===== src/rtl/outport_out_interface_ctrl_pkg.sv =====
`default_nettype none
// ============================================================================
// Module  : outport_out_interface_ctrl_pkg
// Brief   : Shared router definitions: output-port FSM encodings, credit
//           defaults and packet-length helper.
// Revision: 1.0 - initial release
// ============================================================================
package outport_out_interface_ctrl_pkg;

  // Width of the credit counter and of the packet-length fields.
  localparam int CREDIT_W        = 4;
  localparam int LEN_W           = 4;
  // Downstream input-buffer depth used when an instance does not override it.
  localparam int CREDITS_DEFAULT = 4;

  // Output-port FSM encodings; the input-port side decodes the same values.
  typedef enum logic [1:0] {
    ST_IDLE = 2'b00,
    ST_REQ  = 2'b01,
    ST_SEND = 2'b10,
    ST_DONE = 2'b11
  } state_t;

  // A zero-length packet still carries one flit (header-only packet).
  function automatic logic [LEN_W-1:0] eff_len(input logic [LEN_W-1:0] n);
    return (n == '0) ? LEN_W'(1) : n;
  endfunction

endpackage
`default_nettype wire


===== src/rtl/outport_out_interface_ctrl_if.sv =====
`default_nettype none
// ============================================================================
// Module  : outport_out_interface_ctrl_if
// Brief   : Crossbar/link bundle of the output-port controller. The master
//           modport is the controller; the slave modport is its environment
//           (crossbar, arbiter and downstream input port).
// Revision: 1.0 - initial release
// ============================================================================
interface outport_out_interface_ctrl_if
  import outport_out_interface_ctrl_pkg::*;
#(
  parameter int FLIT_W = 16
) ();

  logic              pkt_valid;
  logic [LEN_W-1:0]  num_flits;
  logic [FLIT_W-1:0] flit_in;
  logic              flit_in_valid;
  logic              flit_in_ready;
  logic              req;
  logic              ack;
  logic              credit_in;
  logic [FLIT_W-1:0] flit_out;
  logic              flit_out_valid;
  state_t            state;
  logic              done;

  modport master (
    input  pkt_valid, num_flits, flit_in, flit_in_valid, ack, credit_in,
    output flit_in_ready, req, flit_out, flit_out_valid, state, done
  );

  modport slave (
    output pkt_valid, num_flits, flit_in, flit_in_valid, ack, credit_in,
    input  flit_in_ready, req, flit_out, flit_out_valid, state, done
  );

endinterface
`default_nettype wire


===== src/rtl/credit_counter.sv =====
`default_nettype none
// ============================================================================
// Module  : credit_counter
// Brief   : Saturating downstream-credit counter. Starts full, counts down on
//           each flit sent and up on each returned credit; a simultaneous
//           send and return leaves the count unchanged.
// Revision: 1.0 - initial release
// ============================================================================
module credit_counter
  import outport_out_interface_ctrl_pkg::*;
#(
  parameter int CREDITS = CREDITS_DEFAULT
) (
  input  logic                clk,
  input  logic                rst,
  input  logic                inc,
  input  logic                dec,
  output logic [CREDIT_W-1:0] count,
  output logic                nonzero
);

  localparam logic [CREDIT_W-1:0] c_max = CREDIT_W'(CREDITS);

  logic [CREDIT_W-1:0] r_count;

  // Credit bookkeeping: saturate at the buffer depth, never wrap below zero.
  always_ff @(posedge clk) begin
    if (rst) begin
      r_count <= c_max;
    end else if (inc && !dec) begin
      if (r_count != c_max) r_count <= r_count + CREDIT_W'(1);
    end else if (dec && !inc) begin
      if (r_count != '0) r_count <= r_count - CREDIT_W'(1);
    end
  end

  assign count   = r_count;
  assign nonzero = (r_count != '0);

endmodule
`default_nettype wire


===== src/rtl/outport_out_interface_ctrl.sv =====
`default_nettype none
// ============================================================================
// Module  : outport_out_interface_ctrl
// Brief   : Router output-port controller. Handshakes with the downstream
//           input port, then streams one packet from the crossbar onto the
//           link under credit-based flow control.
// Revision: 1.0 - initial release
// ============================================================================
module outport_out_interface_ctrl
  import outport_out_interface_ctrl_pkg::*;
#(
  parameter int FLIT_W  = 16,
  parameter int CREDITS = CREDITS_DEFAULT
) (
  input  logic                          clk,
  input  logic                          rs,
  outport_out_interface_ctrl_if.master  bus
);

  state_t              r_state;
  state_t              w_next;
  logic [LEN_W-1:0]    r_len;
  logic [LEN_W-1:0]    r_cnt;
  logic [FLIT_W-1:0]   r_flit_out;
  logic                r_flit_out_valid;
  logic                w_req;
  logic                w_ready;
  logic                w_xfer;
  logic                w_last;
  logic                w_nonzero;
  logic [CREDIT_W-1:0] w_credit_count;

  // A flit moves only while sending and the downstream buffer has room.
  assign w_xfer = (r_state == ST_SEND) && bus.flit_in_valid && w_nonzero;
  assign w_last = (r_cnt == (r_len - LEN_W'(1)));

  credit_counter #(
    .CREDITS (CREDITS)
  ) u_credit_counter (
    .clk     (clk),
    .rst     (rs),
    .inc     (bus.credit_in),
    .dec     (w_xfer),
    .count   (w_credit_count),
    .nonzero (w_nonzero)
  );

  // Next-state decode and per-state handshake outputs.
  always_comb begin
    w_next  = r_state;
    w_req   = 1'b0;
    w_ready = 1'b0;
    case (r_state)
      ST_IDLE: begin
        if (bus.pkt_valid) w_next = ST_REQ;
      end
      ST_REQ: begin
        w_req = 1'b1;
        if (bus.ack) w_next = ST_SEND;
      end
      ST_SEND: begin
        w_ready = w_nonzero;
        if (w_xfer && w_last) w_next = ST_DONE;
      end
      ST_DONE: begin
        w_next = ST_IDLE;
      end
      default: begin
        w_next = ST_IDLE;
      end
    endcase
  end

  // State, packet length, flit count and link output registers.
  always_ff @(posedge clk) begin
    if (rs) begin
      r_state          <= ST_IDLE;
      r_len            <= LEN_W'(1);
      r_cnt            <= '0;
      r_flit_out       <= '0;
      r_flit_out_valid <= 1'b0;
    end else begin
      r_state          <= w_next;
      r_flit_out_valid <= w_xfer;
      if (w_xfer) r_flit_out <= bus.flit_in;
      if ((r_state == ST_IDLE) && bus.pkt_valid) r_len <= eff_len(bus.num_flits);
      if ((r_state == ST_REQ) && bus.ack) begin
        r_cnt <= '0;
      end else if (w_xfer) begin
        r_cnt <= r_cnt + LEN_W'(1);
      end
    end
  end

  assign bus.req            = w_req;
  assign bus.flit_in_ready  = w_ready;
  assign bus.flit_out       = r_flit_out;
  assign bus.flit_out_valid = r_flit_out_valid;
  assign bus.state          = r_state;
  assign bus.done           = (r_state == ST_DONE);

endmodule
`default_nettype wire

===== src/flat_wrapper.sv =====
// flat-port wrapper written by rule: the top's interface ports become plain ports
module outport_out_interface_ctrl_flat import outport_out_interface_ctrl_pkg::*;
#(
  parameter int FLIT_W  = 16,
  parameter int CREDITS = CREDITS_DEFAULT
)
  (clk, rs, bus_pkt_valid, bus_num_flits, bus_flit_in, bus_flit_in_valid, bus_ack, bus_credit_in, bus_flit_in_ready, bus_req, bus_flit_out, bus_flit_out_valid, bus_state, bus_done);
  outport_out_interface_ctrl_if #(.FLIT_W(FLIT_W)) bus_i ();
  input  logic clk;
  input  logic rs;
  input wire logic [$bits(bus_i.pkt_valid)-1:0] bus_pkt_valid;
  input wire logic [$bits(bus_i.num_flits)-1:0] bus_num_flits;
  input wire logic [$bits(bus_i.flit_in)-1:0] bus_flit_in;
  input wire logic [$bits(bus_i.flit_in_valid)-1:0] bus_flit_in_valid;
  input wire logic [$bits(bus_i.ack)-1:0] bus_ack;
  input wire logic [$bits(bus_i.credit_in)-1:0] bus_credit_in;
  output wire logic [$bits(bus_i.flit_in_ready)-1:0] bus_flit_in_ready;
  output wire logic [$bits(bus_i.req)-1:0] bus_req;
  output wire logic [$bits(bus_i.flit_out)-1:0] bus_flit_out;
  output wire logic [$bits(bus_i.flit_out_valid)-1:0] bus_flit_out_valid;
  output wire logic [$bits(bus_i.state)-1:0] bus_state;
  output wire logic [$bits(bus_i.done)-1:0] bus_done;
  assign bus_i.pkt_valid = bus_pkt_valid;
  assign bus_i.num_flits = bus_num_flits;
  assign bus_i.flit_in = bus_flit_in;
  assign bus_i.flit_in_valid = bus_flit_in_valid;
  assign bus_i.ack = bus_ack;
  assign bus_i.credit_in = bus_credit_in;
  assign bus_flit_in_ready = bus_i.flit_in_ready;
  assign bus_req = bus_i.req;
  assign bus_flit_out = bus_i.flit_out;
  assign bus_flit_out_valid = bus_i.flit_out_valid;
  assign bus_state = bus_i.state;
  assign bus_done = bus_i.done;
  outport_out_interface_ctrl #(.FLIT_W(FLIT_W), .CREDITS(CREDITS)) u_core (.clk(clk), .rs(rs), .bus(bus_i));
endmodule

===== config.mk =====
export PLATFORM = ihp-sg13g2
export DESIGN_NAME = outport_out_interface_ctrl_flat
export DESIGN_NICKNAME = d
export VERILOG_FILES = /design/src/rtl/outport_out_interface_ctrl_pkg.sv /design/src/rtl/outport_out_interface_ctrl_if.sv /design/src/rtl/credit_counter.sv /design/src/rtl/outport_out_interface_ctrl.sv /design/src/flat_wrapper.sv
export SDC_FILE = /design/constraint.sdc
export NUM_CORES = 1
export LEC_CHECK = 0
export BUFFER_PORTS_ARGS = -buffer_cell sg13g2_buf_2
export CAP_MARGIN = 25
export CORE_MARGIN = 18
export CORE_UTILIZATION = 50
export CTS_CLUSTER_SIZE = 6
export DETAILED_ROUTE_END_ITERATION = 16
export PLACE_DENSITY = 0.78
export SETUP_SLACK_MARGIN = 0.2
export SLEW_MARGIN = 20
export SYNTH_ARGS = -nofsm -noshare
export SYNTH_HDL_FRONTEND = slang
export SYNTH_SLANG_ARGS = --single-unit

===== constraint.sdc =====
create_clock -name clk -period 1.8 [get_ports clk]
set_clock_uncertainty 0.1 [all_clocks]
set_input_delay 0.54 -clock clk [delete_from_list [all_inputs] [get_ports clk]]
set_output_delay 0.54 -clock clk [all_outputs]
set_load 0.05 [all_outputs]

---- Word-level counts from Yosys, hierarchy flattened ----
Cells that the tools add are included.
word-level totals
  flip-flop bits (word level) ............. 31
  bits of input ports ..................... 26
  output and inout port bits .............. 22
  word-level logic and storage cells ...... 47
operators by class
  add/sub/neg operators ................... 4
  equal/unequal tests ..................... 9
  mux-type cells .......................... 11
  reduce and logical (&&, ||, !) cells .... 17
operators by type and width
  cell                   count
  $mux W4                5
  $add A4 B1 Y4 const B  2
  $pmux W2 S4            1
  $sub A4 B1 Y4 const B  2
  $logic_and A1 B1 Y1    7
  $mux W2                3
  $ne A2 B2 Y1 const B   3
  $reduce_and A3 Y1      2
  $eq A2 B2 Y1 const B   2
  $eq A4 B4 Y1           1
  $logic_not A4 Y1       1
  $ne A4 B3 Y1 const B   1
  $reduce_bool A2 Y1     2
  $reduce_bool A4 Y1     1
  $eq A2 B1 Y1 const B   1
  $logic_not A1 Y1       2
  $logic_not A2 Y1       1
  $mux W1                2
  $ne A2 B1 Y1 const B   1
  $reduce_or A2 Y1       1

---- Longest topological paths before layout ----
Gate-level depths: netlist (run 1).
  word-level depth ........................ 7
  depth in mapped cells ................... 6

---- By module ----
Synthesis (run 1) repeated with hierarchy kept, for this count alone.
second synthesis, totals
  cell total of the unflattened synthesis .. 179
  area, all modules ....................... 2922.9 µm²
modules (own cells, without submodules)
  module                      instances  cells each  area an instance (µm²)  seq. area each (µm²)
  outport_out_interface_ctrl  1          134         2331.5                  1322.7
  credit_counter              1          45          591.4                   196.0

---- Worst setup path after synthesis (run 1) ----
No wires, ideal clock.
  path kind ............................... register to output
  start ................................... reg u_core.r_state[1] (netlist: u_core.bus.state[1])
  end ..................................... out bus_flit_in_ready
  arrival time ............................ 0.805 ns
  data required time ...................... 1.160 ns
  slack ................................... 0.355 ns
  cell stages (with the launch flop) ...... 3
  path buffers ............................ 0
  path through ............................ dfrbpq_1 nand2b_1 nor2_1
between the ends
  longest elaborated chain between the ends .. 2
ends and longest elaborated chain
  item                      line                              RTL
  start: declaration        outport_out_interface_ctrl.sv:20  state_t r_state;
  start signal: assignment  outport_out_interface_ctrl.sv:83  r_state <= w_next;
  $eq A2 B2 Y1              outport_out_interface_ctrl.sv:53  case (r_state)
  $mux W1                   outport_out_interface_ctrl.sv:53
  end: declaration          flat_wrapper.sv:17                output wire logic [$bits(bus_i.flit_in_ready)-1:0] bus_flit_in_ready;
No other way between the ends.

---- Final worst setup path (run 1) ----
  start ................................... reg u_core.u_credit_counter.r_count[1] (netlist: u_core.u_credit_counter.count[1])
  end ..................................... out bus_flit_in_ready
between the ends
  longest elaborated chain between the ends .. 2
ends and longest elaborated chain
  item                      line                              RTL
  start: declaration        credit_counter.sv:24              logic [CREDIT_W-1:0] r_count;
  start signal: assignment  credit_counter.sv:29              r_count <= c_max;
  start signal: assignment  credit_counter.sv:31              if (r_count != c_max) r_count <= r_count + CREDIT_W'(1);
  start signal: assignment  credit_counter.sv:33              if (r_count != '0) r_count <= r_count - CREDIT_W'(1);
  $reduce_bool A4 Y1        credit_counter.sv:38              assign nonzero = (r_count != '0);
  $mux W1                   outport_out_interface_ctrl.sv:53
No other way between the ends.

==> results of run 1 <==
timing repair:
item / in CTS / in global routing
setup buffers: 1 / 0
hold buffers: 0 / 0
setup endpoints to repair: 1 / 0
resized for setup: 0 / 0
cells by family (layout without fill, tap and decap cells):
group	Yosys count	in the layout	share of synthesized area, %
compound gates	23	23	7.63
buf+inv	10	74	3.34
xor+xnor	8	8	4.04
flops	31	31	52.8
other cells	1	31	0.252
mux	9	9	5.67
simple gates	88	88	26.3
state kept, by name, indices dropped and copies added (netlist names):
name / flops
u_core.bus.flit_out_valid: 1
u_core.bus.flit_out: 16
u_core.r_cnt: 4
u_core.u_credit_counter.count: 4
u_core.r_len: 4
u_core.bus.state: 2
worst max-delay path, cell delays in order (launching register included):
cell      delay, ps
dfrbpq_1        250
nor4_2          190
nor2_1           70
buf_2           140
through the flow:
step | setup WS [ps] | area, µm² | hold slack (ps) | power (µW) | instances
after floorplan | 355 | 3100 | 208 | 1090 | 200
after global placement | 264 | 3540 | 184 | 1130 | 253
after detailed placement | 254 | 3540 | 188 | 1130 | 253
after CTS | 283 | 3680 | 198 | 1470 | 264
after global routing | 204 | 3680 | 208 | 1510 | 264
final | 291 | 3680 | 196 | 1460 | 264
layout by cell type (no fill, tap or decap), types with 3 or more instances in the layout:
cell type and n:
o21ai_1 3, nor3_1 7, nor2b_1 13, nand2_1 33
buf_4 9, tiehi 31, buf_2 47, nor2_1 11
buf_1 15, nand2b_1 5, dfrbpq_1 31, a21oi_1 18
mux2_1 9, xnor2_1 6, or2_1 5, inv_1 3
path summary, 6_finish.rpt:
check,from,endpoint,depth (start not counted)
setup / recovery,u_core.u_credit_counter.count[1],bus_flit_in_ready,3
hold / removal,u_core.bus.flit_out[4],u_core.bus.flit_out[4],2
setup reg to reg,u_core.u_credit_counter.count[1],u_core.bus.flit_out[2],6
hold reg to reg,u_core.bus.flit_out[4],u_core.bus.flit_out[4],2
per-layer routing:
| layer | global-route usage (%) | share of wire, % |
|---|---|---|
| Metal2 | 16.8 | 59 |
| Metal3 | 8.99 | 40 |
| Metal4 | 0 | 0.63 |
| Metal5 | 0 | 0 |
power breakdown:
group	switching [µW]	internal (µW)
Sequential	15.5	958
Combinational	82.0	69.0
Clock	151	184
area by class of cell:
cell class | count | share of cell area [%]
flip-flops and latches | 31 | 41.3
multi-input cells | 128 | 34.1
repair buffers | 62 | 14.5
tie cells | 31 | 6.11
clock buffers | 9 | 3.55
inverters | 2 | 0.296
clock inverters | 1 | 0.148
==> impl_metrics.ini, run 1 <==
[timing]
slew_viol_final = 0
period_share_pct = 83.8
max_freq_ghz = 0.663
relSlewSlack_pct = 89.8
setup_tns_ps = 0
period_needed_ps = 1510
setup_viol = 0
drv_fanout = 0
tightest_slew_ps = 255
hold_violations = 0
grt_setup_unrepaired = false

[cells_and_area]
fin_util_pct = 68.0
multi_input_area_mm2 = 0.00126
fin_nets = 291
final_layout_size_suffix_gt1_share_pct = 22.0
antennaDiodeCount = 0
fillCellCount = 294
syn2layout_area_growth_pct = 27.9
seq_area_mm2 = 0.00152

[placement]
dp_hpwl_mm = 4.32
gp_congestion = 0.493
io_buffers = 47

[setup_path]
critPathKind = reg -> out
ff2ff_setup_slack_ps = 420
end_kind = output pin
cp.required_ps = 1160
crit_arrival_ps = 870
cp-start-kind = flip-flop
critical_path_peak_fanout = 8

[synth]
yosysTopAreaCellShare_pct = 52.8
ys.flop_type = dfrbpq_1
netlist_area_mm2 = 0.00288
ys_seq_area_share_pct = 52.8
syn_avg_cell_area_um2 = 16.9
yosysUniqueCellTypes = 28
synth_largest_area_cell = dfrbpq_1
synth_seq_cells = 31
synthTopCellsByArea = dfrbpq_1, nand2_1, a21oi_1, mux2_1, nor2b_1
synthTopCellsByCount = nand2_1, dfrbpq_1, a21oi_1, nor2b_1, nor2_1
yosysWarnings = 1
synthMostInstantiatedCell = nand2_1
syn_inst = 170

[cts]
clkTransAtPathRegs_ps = 40
ctsLongestPathBuffers = 2
cts_buffers = 9
cts-root-buf = buf_4
insertion_delay_ps = 210
tritoncts = done
htreeDepth = 3
clock_sinks = 31

[die]
start_util_pct = 53.2
chipHeight_um = 112
core-area_mm2 = 0.00541
num_rows = 19
die-area_mm2 = 0.0125
die-width_um = 112
io-pin-count = 48
taps = 0

[global_routing]
antenna_found_initial = 0
grt_first_pass_wirelength_mm = 8.42
grt_max_degree = 9
grt_pass1_vias = 1370
grt_use_total_pct = 6.18
grt_overflow = 0

[worst_hold_path]
min_path_type = reg -> reg

[pwr]
ir_drop_uv = 2750
p_leak_uw = 0.121
power.density_mw_per_mm2 = 397

[run]
maxCapViolCount = 0

[run_status]
status = finished, final reports clean

[route]
antenna_left = 0
vias_per_cell = 5.02
drtPass1Iterations = 4
wl_metal2_mm = 3.09
dr_wl_metal4_um = 33
drc_errors = 0
wl_per_cell_um = 19.8
drt_iter0_drc = 72
vias = 1326
metal3WireLength_mm = 2.10
routed_wl_mm = 5.22
Note: power is estimated with default switching activity, not from simulation.
==> run 2: changes to the inputs <==
CORE_UTILIZATION = 47   (was 50)
PLACE_DENSITY = 0.76   (was 0.78)
clock period = 1.3 ns   (was 1.8 ns; I/O delays follow)
==> run 2 against run 1 <==
Against the previous run: sequential power grew 39%; utilization up 9.1 points; largest cell class unchanged; non-clock buffer count rose by 23; register-to-register slack got worse by 340 ps.
==> impl_metrics.ini, run 2 (synthesized netlist as in run 1, its figures left out) <==
[route]
antenna_left = 0
drtPass1Iterations = 4
drt_iter0_drc = 72
vias_per_cell = 5.00
wl_per_cell_um = 21.5
drc_errors = 0
vias = 1460
routed_wl_mm = 6.28

[timing]
setup_viol = 0
period_share_pct = 99.7
hold_violations = 0
drv_fanout = 0
slew_viol_final = 0
max_freq_ghz = 0.772
relSlewSlack_pct = 90.1
tightest_slew_ps = 247
period_needed_ps = 1300
setup_tns_ps = 0
grt_setup_unrepaired = true

[die]
io-pin-count = 48
die-width_um = 114
core-area_mm2 = 0.00588
start_util_pct = 49.0
taps = 0
chipHeight_um = 114
die-area_mm2 = 0.0131
num_rows = 20

[cells_and_area]
multi_input_area_mm2 = 0.00149
largest_reg_flops = 16
layout_commonest_cell = buf_2
fin_nets = 314
layout_common_cells = buf_2, tiehi, nand2_2, buf_1, dfrbpq_1
antennaDiodeCount = 0
syn2layout_area_growth_pct = 57.5
final_area_mm2 = 0.00453
fillCellCount = 256
seq_area_mm2 = 0.00153
final_layout_size_suffix_gt1_share_pct = 45.2

[pwr]
power.density_mw_per_mm2 = 483
ir_drop_uv = 7590
p_leak_uw = 0.122

[setup_path]
end_kind = output pin
critPathKind = reg -> out
critical_path_peak_fanout = 2
cp-start-kind = flip-flop
cp.required_ps = 810
crit_arrival_ps = 810
ff2ff_setup_slack_ps = 80

[cts]
insertion_delay_ps = 220
cts_buffers = 9
tritoncts = done
clkTransAtPathRegs_ps = 40
cts_hold_buffers = 0
htreeDepth = 3
ctsLongestPathBuffers = 2
clock_sinks = 31
cts-root-buf = buf_4

[worst_hold_path]
min_path_type = reg -> reg

[global_routing]
grt_overflow = 0
grt_max_degree = 9
grt_pass1_vias = 1486
grt_use_total_pct = 6.80
antenna_found_initial = 0
grt_first_pass_wirelength_mm = 9.29

[placement]
detailed_place.area_mm2 = 0.00364
io_buffers = 47
gp_congestion = 0.488
dp_hpwl_mm = 4.14

[run]
maxCapViolCount = 0

[run_status]
status = finished, final reports clean
[run 2: area by class of cell]
type                       count  share of cell area [%]
sequential                    31                    33.7
timing repair buffer          85                    24.4
inverter                       2                   0.240
clock inverter                 1                   0.120
clock buffer                  14                    3.68
multi-input combinational    128                    32.9
tie                           31                    4.96
[run 2: report_power, final]
| part | internal, µW | switching, µW | total, µW |
|---|---|---|---|
| Sequential | 1330 | 20.0 | 1350 |
| Clock | 298 | 239 | 537 |
| Combinational | 158 | 145 | 303 |
| Total | 1780 | 404 | 2190 |
[run 2: worst paths after layout]
kind | from | endpoint | cells after the start
max | u_core.u_credit_counter.count[1] | bus_flit_in_ready | 4
min | u_core.bus.flit_out[0] | u_core.bus.flit_out[0] | 2
max reg2reg | u_core.bus.state[0] | u_core.u_credit_counter.count[1] | 6
min reg2reg | u_core.bus.flit_out[0] | u_core.bus.flit_out[0] | 2
[run 2: what timing repair did]
item / CTS / global route
resized for setup: 60 / 36
cloned: 0 / 0
pin swaps: 17 / 24
setup endpoints to repair: 23 / 42
setup buffers: 15 / 4
endpoints found under the hold margin: 0 / 0
[run 2: metal layers]
layer	up-vias	routed length, µm	global-route usage (%)
Metal5	-	0	0
Metal4	0	126	0
Metal3	34	2360	9.38
Metal2	619	3800	19.0
Metal1	807	-	-
[run 2: worst max-delay path: stages, from the launching register on]
cell,delay [ps]
dfrbpq_2,190
nor4_2,160
buf_1,110
nor2_2,40
buf_8,90
[run 2: stage by stage]
| stage | util, % | power (µW) | instances | setup WS, ps | hold WS [ps] |
|---|---|---|---|---|---|
| after floorplan | - | 1510 | 200 | 18.3 | 208 |
| after global placement | 61.9 | 1580 | 258 | 13.8 | 186 |
| after detailed placement | 61.9 | 1580 | 258 | -24.5 | 191 |
| after CTS | 72.7 | 2170 | 288 | -3.38 | 198 |
| after global routing | 77.1 | 2270 | 292 | -52.6 | 209 |
| final | 77.1 | 2190 | 292 | 4.41 | 197 |
==> run 3: changes to the inputs <==
MAX_ROUTING_LAYER = Metal4   (was not set)
==> run 3 against run 2 <==
Against the previous run: global-route usage is 2.7 points higher; register-to-register slack hardly changed; utilization stayed put; count of clock-buffer cells in the layout stayed put; setup slack better by 8.4 ps; design area stayed put; wire length is 0.49% lower; final cell count stayed put; non-clock buffer count stayed put; die area stayed put; largest cell class unchanged.
==> impl_metrics.ini, run 3 (synthesized netlist as in run 1, its figures left out) <==
[die]
start_util_pct = 49.0
io-pin-count = 48
die-area_mm2 = 0.0131
core-area_mm2 = 0.00588
chipHeight_um = 114
die-width_um = 114
taps = 0
num_rows = 20

[worst_hold_path]
hold_depth = 2
min_to = u_core.bus.flit_out[0]
min_path_type = reg -> reg
hp-start = u_core.bus.flit_out[0]

[setup_path]
cp.required_ps = 810
cp-start-kind = flip-flop
crit_arrival_ps = 800
reg2regPathDepth = 6
end_kind = output pin
ff2ff_setup_slack_ps = 80
critPathKind = reg -> out
r2r_start = u_core.bus.state[0]
critical_path_peak_fanout = 2
worst_r2r_endpoint = u_core.u_credit_counter.count[1]

[cts]
cts_hold_buffers = 0
ctsLongestPathBuffers = 2
insertion_delay_ps = 210
clock_sinks = 31
cts-root-buf = buf_4
htreeDepth = 3
clkTransAtPathRegs_ps = 40
tritoncts = done
cts_buffers = 9

[cells_and_area]
layout_commonest_cell = buf_2
fin_util_pct = 77.1
largest_reg_flops = 16
fin_nets = 314
instances_no_fill = 292
antennaDiodeCount = 0
layout_common_cells = buf_2, tiehi, nand2_2, buf_1, dfrbpq_1
final_layout_size_suffix_gt1_share_pct = 45.2
syn2layout_area_growth_pct = 57.5

[global_routing]
grt_max_degree = 9
grt_pass1_vias = 1497
antenna_found_initial = 0
grt_first_pass_wirelength_mm = 9.32
grt_use_total_pct = 9.50
grt_overflow = 0

[timing]
setup_viol = 0
relSlewSlack_pct = 90.3
slew_viol_final = 0
period_share_pct = 99.0
hold_violations = 0
tightest_slew_ps = 243
grt_setup_unrepaired = true
max_freq_ghz = 0.777
period_needed_ps = 1290
drv_fanout = 0

[pwr]
power.density_mw_per_mm2 = 482
power.total_uw = 2190
p_leak_uw = 0.122
ir_drop_uv = 7640

[route]
routed_wl_mm = 6.25
vias = 1460
drtPass1Iterations = 4
vias_per_cell = 5.00
drc_errors = 0
wl_per_cell_um = 21.4
drt_iter0_drc = 82
antenna_left = 0

[run_status]
status = finished, final reports clean

[placement]
place_inst = 258
gp_congestion = 0.604
io_buffers = 47
dp_hpwl_mm = 4.14

[run]
maxCapViolCount = 0
-- run 3: cell counts in the layout (fill, tap and decap cells not counted) --
No cell type changed its count.
-- run 3: worst max-delay path: stages (launching register included) --
cell and delay, ps:
dfrbpq_2 190, nor4_2 150, buf_1 110, nor2_2 40, buf_8 90
-- run 3: how the worst max path moves through the flow --
stage,from,endpoint,slack [ps],cells past startpoint
6_report,u_core.u_credit_counter.count[1],bus_flit_in_ready,10,4
5_1_grt,u_core.u_credit_counter.count[1],bus_flit_in_ready,-50,4
4_1_cts,u_core.u_credit_counter.count[1],bus_flit_in_ready,-3,4
3_5_place_dp,bus_flit_in_valid,u_core.u_credit_counter.count[0],-20,6
3_3_place_gp,bus_flit_in_valid,u_core.u_credit_counter.count[0],10,6
2_1_floorplan,bus_flit_in_valid,u_core.u_credit_counter.count[2],20,5
-- run 3: power breakdown --
part | internal (µW) | switching [µW] | total, µW
Combinational | 158 | 146 | 304
Sequential | 1330 | 19.9 | 1350
Clock | 298 | 235 | 534
-- run 3: what timing repair did --
item	in CTS	in global routing
setup buffers	15	4
resized for setup	60	36
pin swaps	17	24
setup endpoints to repair	23	42
-- run 3: metal layers --
| metal | track usage, % | share of wire, % | wire, µm | vias to the layer above |
|---|---|---|---|---|
| Metal1 | - | - | - | 807 |
| Metal2 | 19.2 | 60 | 3770 | 630 |
| Metal3 | 9.35 | 37 | 2330 | 23 |
| Metal4 | 0 | 2.4 | 151 | 0 |
| Metal5 | - | 0 | 0 | - |
-- run 3: through the flow --
step	cell area, µm²	setup slack [ps]	TNS [ps]	hold WS (ps)
2_1_floorplan	3110	18.3	0	208
3_3_place_gp	3640	13.8	0	186
3_5_place_dp	3640	-24.5	-24.5	191
4_1_cts	4270	-3.38	-3.38	198
5_1_grt	4530	-53.7	-56.7	209
6_report	4530	12.8	0	198
-- run 3: area by class of cell --
cell class / count / area [µm²]
Multi-Input combinational cell: 128 / 1490
Fill cell: 256 / 1350
Tie cell: 31 / 225
Sequential cell: 31 / 1530
Clock buffer: 14 / 167
Inverter: 2 / 10.9
Clock inverter: 1 / 5.44
Timing Repair Buffer: 85 / 1100
